### src/rtl/bnn_pkg.sv
// Shared types and helpers for the binary-neural-network layer sequencer.
package bnn_pkg;

  localparam int unsigned DEF_NEURONS = 4;
  localparam int unsigned DEF_ACT_W   = 8;
  localparam int unsigned DEF_THR_W   = 4;

  typedef enum logic [1:0] {
    LOAD    = 2'd0,
    IDLE    = 2'd1,
    COMPUTE = 2'd2,
    OUT     = 2'd3
  } state_t;

  // Number of set bits in a word of up to 32 bits.
  function automatic int unsigned popcount(input logic [31:0] v);
    int unsigned cnt;
    cnt = 0;
    for (int i = 0; i < 32; i++) begin
      cnt = cnt + 32'(v[i]);
    end
    return cnt;
  endfunction

endpackage

### src/rtl/bnn_xnor_pop.sv
// Single XNOR-popcount neuron: fires when the number of matching bits reaches thr.
module bnn_xnor_pop
  import bnn_pkg::*;
#(
  parameter int unsigned ACT_W = DEF_ACT_W,
  parameter int unsigned THR_W = DEF_THR_W
) (
  input  logic [ACT_W-1:0] act,
  input  logic [ACT_W-1:0] weight,
  input  logic [THR_W-1:0] thr,
  output logic             fire_c
);

  logic [ACT_W-1:0] agree;

  always_comb begin
    agree  = ~(act ^ weight);
    fire_c = popcount(32'(agree)) >= 32'(thr);
  end

endmodule

### src/rtl/bnn_layer_seq.sv
// Layer sequencer: loads per-neuron weights, then runs one shared neuron
// datapath over all neurons for each activation and returns the packed result.
module bnn_layer_seq
  import bnn_pkg::*;
#(
  parameter int unsigned NEURONS = DEF_NEURONS,
  parameter int unsigned ACT_W   = DEF_ACT_W,
  parameter int unsigned THR_W   = DEF_THR_W
) (
  input  logic               clk,
  input  logic               rst_n,
  input  logic               cfg_valid,
  input  logic [ACT_W-1:0]   cfg_data,
  output logic               cfg_ready,
  input  logic               cfg_clear,
  input  logic               act_valid,
  input  logic [ACT_W-1:0]   act_data,
  input  logic [THR_W-1:0]   act_thr,
  output logic               act_ready,
  output logic               res_valid,
  output logic [NEURONS-1:0] res_data,
  input  logic               res_ready,
  output logic               busy
);

  localparam int unsigned     IDX_W = (NEURONS > 1) ? $clog2(NEURONS) : 1;
  localparam logic [IDX_W-1:0] LAST = IDX_W'(NEURONS - 1);

  state_t           state;
  state_t           state_n;
  logic [IDX_W-1:0] wcnt;
  logic [IDX_W-1:0] idx;
  logic [ACT_W-1:0] weight [NEURONS];
  logic [ACT_W-1:0] act_q;
  logic [THR_W-1:0] thr_q;
  logic             cfg_hs;
  logic             act_hs;
  logic             res_hs;
  logic             fire_c;

  bnn_xnor_pop #(
    .ACT_W (ACT_W),
    .THR_W (THR_W)
  ) u_neuron (
    .act    (act_q),
    .weight (weight[idx]),
    .thr    (thr_q),
    .fire_c (fire_c)
  );

  // Next-state decode; a clear in LOAD drops any byte offered in the same cycle.
  always_comb begin
    state_n = state;
    cfg_hs  = cfg_valid & cfg_ready & ~cfg_clear;
    act_hs  = act_valid & act_ready;
    res_hs  = res_valid & res_ready;
    case (state)
      LOAD:    if (cfg_hs && wcnt == LAST) state_n = IDLE;
      IDLE: begin
        if (act_hs)         state_n = COMPUTE;
        else if (cfg_clear) state_n = LOAD;
      end
      COMPUTE: if (idx == LAST) state_n = OUT;
      OUT:     if (res_hs) state_n = IDLE;
      default: state_n = LOAD;
    endcase
  end

  // State register; handshake flags are registered copies of the next-state decode.
  always_ff @(posedge clk or negedge rst_n) begin
    if (!rst_n) begin
      state     <= LOAD;
      cfg_ready <= 1'b1;
      act_ready <= 1'b0;
      res_valid <= 1'b0;
      busy      <= 1'b0;
    end else begin
      state     <= state_n;
      cfg_ready <= (state_n == LOAD);
      act_ready <= (state_n == IDLE);
      res_valid <= (state_n == OUT);
      busy      <= (state_n == COMPUTE);
    end
  end

  // Weight file, counters and result accumulation.
  always_ff @(posedge clk or negedge rst_n) begin
    if (!rst_n) begin
      wcnt     <= '0;
      idx      <= '0;
      act_q    <= '0;
      thr_q    <= '0;
      res_data <= '0;
      for (int n = 0; n < int'(NEURONS); n++) begin
        weight[n] <= '0;
      end
    end else begin
      case (state)
        LOAD: begin
          if (cfg_clear) begin
            wcnt <= '0;
          end else if (cfg_hs) begin
            weight[wcnt] <= cfg_data;
            wcnt         <= (wcnt == LAST) ? '0 : wcnt + IDX_W'(1);
          end
        end
        IDLE: begin
          if (act_hs) begin
            act_q    <= act_data;
            thr_q    <= act_thr;
            idx      <= '0;
            res_data <= '0;
          end else if (cfg_clear) begin
            wcnt <= '0;
          end
        end
        COMPUTE: begin
          res_data[idx] <= fire_c;
          idx           <= idx + IDX_W'(1);
        end
        default: ;
      endcase
    end
  end

endmodule

### config.mk
export PLATFORM = ihp-sg13g2
export DESIGN_NAME = bnn_layer_seq
export DESIGN_NICKNAME = d
export VERILOG_FILES = /design/src/rtl/bnn_pkg.sv /design/src/rtl/bnn_xnor_pop.sv /design/src/rtl/bnn_layer_seq.sv
export SDC_FILE = /design/constraint.sdc
export NUM_CORES = 1
export LEC_CHECK = 0
export CAP_MARGIN = 5
export CORE_MARGIN = 22
export CORE_UTILIZATION = 25
export CTS_CLUSTER_DIAMETER = 40
export DETAILED_ROUTE_END_ITERATION = 6
export DONT_BUFFER_PORTS = 1
export GPL_ROUTABILITY_DRIVEN = 0
export PLACE_DENSITY = 0.39
export SYNTH_ARGS = -nofsm -noshare
export SYNTH_HDL_FRONTEND = slang
export SYNTH_SLANG_ARGS = --single-unit
### constraint.sdc
create_clock -name clk -period 2.6 [get_ports clk]
set_clock_uncertainty 0.05 [all_clocks]
set_input_delay 0.52 -clock clk [delete_from_list [all_inputs] [get_ports clk]]
set_output_delay 0.52 -clock clk [all_outputs]
set_load 0.1 [all_outputs]
==> flow_summary.json, run 1 <==
{
  "status": "finished, violations left",
  "violations": "max-fanout violations",
  "antenna_found_initial": 0,
  "drv_fanout": 1,
  "syn_inst": 271,
  "setup_viol_count_final": 0,
  "core_sq_um": 22220,
  "r2r_cells": 11,
  "design_area_sq_um": 6385,
  "critPathKind": "reg -> reg",
  "vias": 2041,
  "drv_cap": 0,
  "ctsResizeCount": 0,
  "wire_per_inst_microns": 34.61,
  "cts.clk_slew.worst_paths_ns": 0.03,
  "synthDistinctLibCells": 34,
  "cts_tree": "built",
  "io_buffers": 0,
  "die_h_microns": 195.0,
  "fmax_ghz": 0.4132,
  "htreeDepth": 4,
  "clk_latency_ns": 0.29,
  "ios": 34,
  "drive_gt1_share_pct": 9.428,
  "min_path_type": "reg -> reg",
  "die-width_microns": 195.0,
  "cp-start-kind": "register",
  "post-route-drc-count": 0,
  "final_common_cell": "dfrbpq_1",
  "endpoint_kind": "register",
  "rrSetupSlack_ns": 0.18,
  "period_minus_slack_ns": 2.420,
  "crit_fanout": 7,
  "dieArea_sq_um": 38020,
  "drt_iter0_drc": 98,
  "setup_tns_ns": 0,
  "initial_core_util_pct": 25.65,
  "filler_cell_count": 1473,
  "cp_data_required_time_ns": 2.72,
  "hold_depth": 1,
  "setup_ws_ns": 0.1800,
  "synthToLayoutAreaGrowth_pct": 12.03,
  "ant_nets": 0,
  "cts_sinks": 58,
  "final_cell_mix": "58 x dfrbpq_1, 46 x mux2_1, 16 x buf_16, 15 x nand2_1",
  "dp_slack_ns": 0.1274,
  "worstReg2RegStart": "idx[1]",
  "cp.arrival_ns": 2.54,
  "grt_first_pass_wirelength_microns": 15700,
  "numCtsBuffers": 17,
  "synth_area_sq_um": 5699,
  "hold_end": "weight[14]",
  "worst_slew_pin_slew_ns": 0.4597,
  "dpl.hpwl_microns": 7680,
  "grt_use_total_pct": 3.827,
  "fin_crit_sh_pct": 93.08,
  "slew_viol_final": 0,
  "timing.slew.headroom_pct": 81.67,
  "timing.rr.end": "res_data[3]",
  "cts_hold_buf": 0,
  "drt_wl_total_microns": 10280,
  "ys.warnings.count": 1,
  "postCtsSetupRepairBufs": 0,
  "finalHoldViolCount": 0,
  "ctsLongestPathBuffers": 2,
  "cts-root-buf": "buf_8",
  "seq_area_frac_synth_pct": 49.86,
  "synth_nets": 297,
  "whs_ns": 0.2642,
  "n_tap_cell": 0,
  "fin_nets": 319,
  "vias_per_cell": 6.872,
  "placed_cell_area_sq_um": 5579,
  "diodes": 0,
  "rsz0062_at_grt": "false",
  "row_count": 39,
  "grt-ovfl-total": 0,
  "grt_max_degree": 59,
  "postSynthRegisterBits": 58,
  "worstHoldStart": "weight[14]",
  "dr.pass1.iters": 4,
  "syn_area_per_cell_sq_um": 21.03,
  "grt_pass1_vias": 2195
}
==> logic make-up after synthesis <==
family                 Yosys count  synth area share [%]
AO/OA/AOI/OAI                   31                 5.571
flip-flops                      58                 49.86
XOR/XNOR                        18                 4.585
multiplexers                    58                 21.39
AND/OR/NAND/NOR                 87                 14.07
buffers and inverters           19                 4.521
==> how the worst max path moves through the flow <==
| stage | startpoint | end | slack, ns |
|---|---|---|---|
| global placement | idx[0] | res_data[0] | 0.19 |
| CTS | idx[0] | res_data[3] | 0.11 |
| detailed placement | idx[0] | res_data[1] | 0.13 |
| global route | idx[1] | res_data[3] | 0.002 |
| floorplan | idx[0] | res_data[1] | 0.60 |
| finish | idx[1] | res_data[3] | 0.18 |
==> per-layer routing <==
metal / track usage, % / routed length, microns / vias up
Metal4: 0 / 170 / 0
Metal5: 0 / 0 / -
Metal1: - / - / 1074
Metal3: 6.046 / 4475 / 33
Metal2: 9.671 / 5634 / 934
==> cells in the mapped netlist <==
cell type   n  area, sq um
a21o_1      7        88.91
a21oi_1     8        72.58
a21oi_2     1        14.52
a221oi_1    1        14.52
and2_1      3        27.22
and3_1      1        12.70
and4_1      2        29.03
and4_2      2        32.66
buf_1       4        29.03
buf_16      2        90.72
buf_2       1        9.072
buf_4       1        14.52
buf_8       3        70.76
dfrbpq_1   58         2841
inv_1       8        43.55
mux2_1     46        834.6
mux2_2      4        79.83
mux4_1      8        304.8
nand2_1    15        108.9
nand2b_1    2        18.14
nand3_1    13        117.9
nand4_1     4        43.55
nor2_1     11        79.83
nor2b_1    10        90.72
nor2b_2     1        12.70
nor3_1     14        127.0
nor3_2      1        16.33
nor4_1      4        43.55
o21ai_1    14        127.0
or2_1       2        18.14
or2_2       1        10.89
or3_1       1        12.70
xnor2_1    14        203.2
xor2_1      4        58.06
==> critical path: stages (launching register included) <==
cell and delay [ns]:
dfrbpq_1 0.28, buf_1 0.26, mux4_1 0.32, xor2_1 0.27
nor2_1 0.20, or3_1 0.18, mux2_2 0.15, nand4_1 0.06
and4_1 0.15, a221oi_1 0.09, nor3_2 0.15, mux2_1 0.13
==> state kept, by name (all words and copies together), names as in the netlist <==
register,cells
act_q,8
act_ready,1
busy,1
cfg_ready,1
idx,2
res_data,4
res_valid,1
state,2
thr_q,4
wcnt,2
weight,32
==> through the flow <==
| step | util [%] | std cells |
|---|---|---|
| after global routing | 28.74 | 297 |
| after CTS | 28.63 | 296 |
| final | 28.74 | 297 |
| after global placement | 25.11 | 273 |
| after detailed placement | 25.11 | 273 |
| after floorplan | - | 271 |
==> final cells by class <==
type	count	area [sq um]	area share, %
Sequential cell	58	2841	44.50
Multi-Input combinational cell	194	2600	40.72
Clock buffer	17	749.3	11.74
Timing Repair Buffer	14	117.9	1.847
Inverter	8	43.55	0.6820
Clock inverter	6	32.66	0.5115
Power of run 1 is not shown: default switching activity piles up to over one toggle a cycle in this logic, so the estimate is an artifact.
==> inputs of run 2 (changes only) <==
SETUP_SLACK_MARGIN = 0.4   (was default)
clock period = 2.5 ns   (was 2.6 ns; I/O delays follow)
==> flow_summary.json, run 2 (synthesis gave the netlist of run 1 again) <==
{
  "clk_latency_ns": 0.29,
  "grt_max_degree": 59,
  "cpPeakStageDelay_ns": 0.23,
  "die_h_microns": 195.0,
  "cp_top_family": "multiplexers",
  "drt_wl_total_microns": 10670,
  "worst-path-buf-inv": 3,
  "filler_cell_count": 1444,
  "drv_fanout": 1,
  "n_tap_cell": 0,
  "multi_input_area_sq_um": 2636,
  "grt-ovfl-total": 0,
  "worstReg2RegStart": "idx[0]",
  "dieArea_sq_um": 38020,
  "io_buffers": 0,
  "post-route-drc-count": 0,
  "core_sq_um": 22220,
  "wl_metal4_microns": 132,
  "grt_pass1_vias": 2243,
  "setup_viol_count_final": 0,
  "fmax_ghz": 0.4829,
  "cp_cell_sequence": "buf_8 -> mux4_1 -> xnor2_1 -> xnor2_1 -> xnor2_1 -> buf_8 -> buf_1 -> o21ai_1 -> a21o_1 -> and4_1 -> a221oi_1 -> nor3_2 -> mux2_1",
  "setup_tns_ns": 0,
  "critPathKind": "reg -> reg",
  "min_path_type": "in -> async",
  "largest_register": "weight",
  "cts-root-buf": "buf_8",
  "diodes": 0,
  "crit_start": "idx[0]",
  "worst_slew_pin_slew_ns": 0.4629,
  "ctsLongestPathBuffers": 2,
  "cp_data_required_time_ns": 2.62,
  "cp_common_cell": "xnor2_1",
  "finalHoldViolCount": 0,
  "status": "finished, violations left",
  "wl_metal2_microns": 5972,
  "cts.clk_slew.worst_paths_ns": 0.03,
  "cp-start-kind": "register",
  "drive_gt1_share_pct": 14.15,
  "numCtsBuffers": 17,
  "row_count": 39,
  "grt_use_total_pct": 3.863,
  "ios": 34,
  "period_minus_slack_ns": 2.071,
  "timing.slew.headroom_pct": 81.54,
  "cts_sinks": 58,
  "initial_core_util_pct": 25.65,
  "slew_viol_final": 0,
  "wl_metal3_microns": 4565,
  "violations": "max-fanout violations",
  "endpoint_kind": "register",
  "ff_latch_area_sq_um": 2845,
  "vias_per_cell": 6.631,
  "grt_first_pass_wirelength_microns": 15940,
  "antenna_found_initial": 0,
  "final_common_cell": "dfrbpq_1",
  "largest_reg_flops": 32,
  "synthToLayoutAreaGrowth_pct": 17.89,
  "htreeDepth": 4,
  "drt_iter0_drc": 109,
  "drv_cap": 0,
  "vias": 2155,
  "largestRegisters": "weight (32), act_q (8)",
  "wire_per_inst_microns": 32.83,
  "fin_nets": 347,
  "fin_crit_sh_pct": 82.83,
  "cts_tree": "built",
  "die-width_microns": 195.0,
  "final_cell_mix": "56 x dfrbpq_1, 46 x mux2_1, 31 x buf_1, 16 x buf_16",
  "dr.pass1.iters": 4,
  "crit_fanout": 6,
  "cp.arrival_ns": 2.19,
  "ant_nets": 0,
  "crit_path_top_delay_cell": "dfrbpq_2",
  "dpl.hpwl_microns": 7731,
  "rsz0062_at_grt": "true"
}
[run 2: cell types whose count changed in the layout (fill, tap and decap cells not counted)]
cell and change:
nor2_2 +1, dfrbpq_2 +2, buf_1 +18, nor3_2 +4, dfrbpq_1 -2, nand2_1 -1
buf_8 +5, buf_2 +5, nor3_1 -4, nand2_2 +1, nor2_1 -1
[run 2: metrics by stage]
| step | util [%] | std cells | hold WS, ns | setup WS [ns] | instance area (sq um) |
|---|---|---|---|---|---|
| detailed placement | 25.34 | 279 | 0.2607 | 0.1004 | 5630 |
| global placement | 25.34 | 279 | 0.2594 | 0.1548 | 5630 |
| floorplan | - | 271 | 0.2468 | 0.4974 | 5699 |
| CTS | 29.66 | 313 | 0.2387 | 0.4011 | 6590 |
| global route | 30.24 | 325 | 0.2247 | 0.3185 | 6719 |
| finish | 30.24 | 325 | 0.2560 | 0.4292 | 6719 |
[run 2: area by class of cell]
| cell class | instances | share of cell area [%] |
|---|---|---|
| flip-flops and latches | 58 | 42.34 |
| multi-input cells | 194 | 39.24 |
| clock buffers | 17 | 11.15 |
| repair buffers | 42 | 6.130 |
| inverters | 8 | 0.6481 |
| clock inverters | 6 | 0.4861 |
[run 2: routing by layer]
layer,vias to the layer above,GRT usage [%],share of wire (%)
Metal2,994,9.868,56
Metal3,30,6.019,43
Metal1,1131,-,-
Metal5,-,0,0
Metal4,0,0,1.2
[run 2: worst paths after layout]
| path | slack [ns] | depth (start not counted) | end |
|---|---|---|---|
| worst max register to register | 0.43 | 13 | res_data[3] |
| max in group asynchronous | 2.09 | 0 | res_data[2] |
| min in group clk | 0.26 | 2 | thr_q[1] |
| worst min register to register | 0.26 | 1 | weight[30] |
| worst max-delay path | 0.43 | 13 | res_data[3] |
| worst min-delay path | 0.26 | 0 | weight[28] |
[run 2: what timing repair did]
action                     CTS  global route
hold buffers                 0             0
setup buffers               11            12
setup endpoints to repair    4             4
resized for setup           11             6
pin swaps                    3            17
Power of run 2 is left out for the same reason.
==> inputs of run 3 (changes only) <==
clock period = 1.92 ns   (was 2.5 ns; I/O delays follow)
==> flow_summary.json, run 3 (synthesis gave the netlist of run 1 again) <==
{
  "synthToLayoutAreaGrowth_pct": 21.71,
  "wl_metal2_microns": 6290,
  "filler_cell_count": 1450,
  "wl_metal4_microns": 169,
  "fin_crit_sh_pct": 105.4,
  "cts_tree": "built",
  "cp-start-kind": "register",
  "grt_pass1_vias": 2302,
  "cp_top_family": "XOR/XNOR gates",
  "critPathKind": "reg -> reg",
  "final_cells": 355,
  "cp_data_required_time_ns": 2.04,
  "post-route-drc-count": 0,
  "antenna_found_initial": 0,
  "violations": "max-fanout violations, negative setup slack",
  "setup_ws_ns": -0.1036,
  "timing.slew.headroom_pct": 81.95,
  "worst-path-buf-inv": 3,
  "dieArea_sq_um": 38020,
  "final_cell_mix": "59 x buf_1, 56 x dfrbpq_1, 46 x mux2_1, 16 x buf_16",
  "drv_fanout": 1,
  "final_common_cell": "buf_1",
  "hold_depth": 2,
  "grt_use_total_pct": 4.027,
  "io_buffers": 0,
  "largest_register": "weight",
  "htreeDepth": 4,
  "fin_nets": 368,
  "setup_viol_count_final": 4,
  "wire_per_inst_microns": 31.25,
  "ant_nets": 0,
  "rsz0062_at_grt": "true",
  "core_sq_um": 22220,
  "ff_latch_area_sq_um": 2845,
  "vias": 2187,
  "ios": 34,
  "n_tap_cell": 0,
  "status": "finished, violations left",
  "wl_metal3_microns": 4635,
  "row_count": 39,
  "numCtsBuffers": 17,
  "endpoint_kind": "register",
  "diodes": 0,
  "min_path_type": "in -> reg",
  "cts.clk_slew.worst_paths_ns": 0.03,
  "r2r_cells": 13,
  "die-width_microns": 195.0,
  "worstSetupPathDepth": 13,
  "crit_fanout": 7,
  "clk_latency_ns": 0.29,
  "multi_input_area_sq_um": 2640,
  "ctsLongestPathBuffers": 2,
  "largest_reg_flops": 32,
  "largestRegisters": "weight (32), act_q (8)",
  "drt_iter0_drc": 61,
  "cts_sinks": 58,
  "drive_gt1_share_pct": 13.80,
  "dr.pass1.iters": 4,
  "drt_wl_total_microns": 11090,
  "cpPeakStageDelay_ns": 0.22,
  "crit_path_top_delay_cell": "mux4_1",
  "finalHoldViolCount": 0,
  "cp_cell_sequence": "buf_8 -> buf_8 -> mux4_1 -> xor2_1 -> buf_8 -> xnor2_1 -> xnor2_1 -> xnor2_1 -> nand3_1 -> and4_1 -> a221oi_1 -> nor3_2 -> mux2_1",
  "slew_viol_final": 0,
  "initial_core_util_pct": 25.65,
  "cp.arrival_ns": 2.14,
  "dpl.cell_count": 310,
  "worst_slew_pin_slew_ns": 0.4526,
  "vias_per_cell": 6.161,
  "grt_first_pass_wirelength_microns": 16780,
  "drv_cap": 0,
  "dpl.hpwl_microns": 7968,
  "cts-root-buf": "buf_8",
  "fmax_ghz": 0.4942,
  "period_minus_slack_ns": 2.024,
  "die_h_microns": 195.0,
  "grt_max_degree": 59,
  "grt-ovfl-total": 0
}
[run 3: timing repair]
item,4_1_cts,5_1_grt
setup buffers,2,11
pin swaps,8,4
endpoints found under the setup margin,4,10
hold buffers,0,0
resized for setup,4,5
[run 3: final timing paths]
path | startpoint | endpoint | slack, ns
max in group asynchronous | rst_n | weight[3] | 1.62
min in group asynchronous | rst_n | cfg_ready | 0.15
setup reg to reg | idx[1] | res_data[0] | -0.10
setup / recovery | idx[1] | res_data[0] | -0.10
hold reg to reg | weight[3] | weight[3] | 0.26
hold / removal | act_thr[2] | thr_q[2] | 0.14
[run 3: metrics by stage]
stage | setup WS, ns | cell area, sq um | hold WS (ns) | TNS [ns] | utilization, %
floorplan | -0.06752 | 5703 | 0.2468 | -0.2699 | -
global placement | -0.1317 | 5933 | 0.2609 | -0.5215 | 26.70
detailed placement | -0.1589 | 5933 | 0.2598 | -0.6103 | 26.70
CTS | -0.1086 | 6811 | 0.1330 | -0.4148 | 30.65
global route | -0.2719 | 6936 | 0.1339 | -1.069 | 31.22
finish | -0.1036 | 6936 | 0.1434 | -0.4013 | 31.22
[run 3: cell type report]
class | count | area share (%)
inverter | 8 | 0.6539
multi-input combinational | 194 | 38.06
sequential | 58 | 41.01
clock inverter | 6 | 0.4708
clock buffer | 26 | 11.74
timing repair buffer | 63 | 8.056
[run 3: layer usage]
layer / vias up / part of all wire, % / GRT usage, %
Metal2: 975 / 57 / 9.937
Metal1: 1185 / - / -
Metal5: - / 0 / 0
Metal4: 0 / 1.5 / 0
Metal3: 27 / 42 / 6.546
Power of run 3 is left out for the same reason.
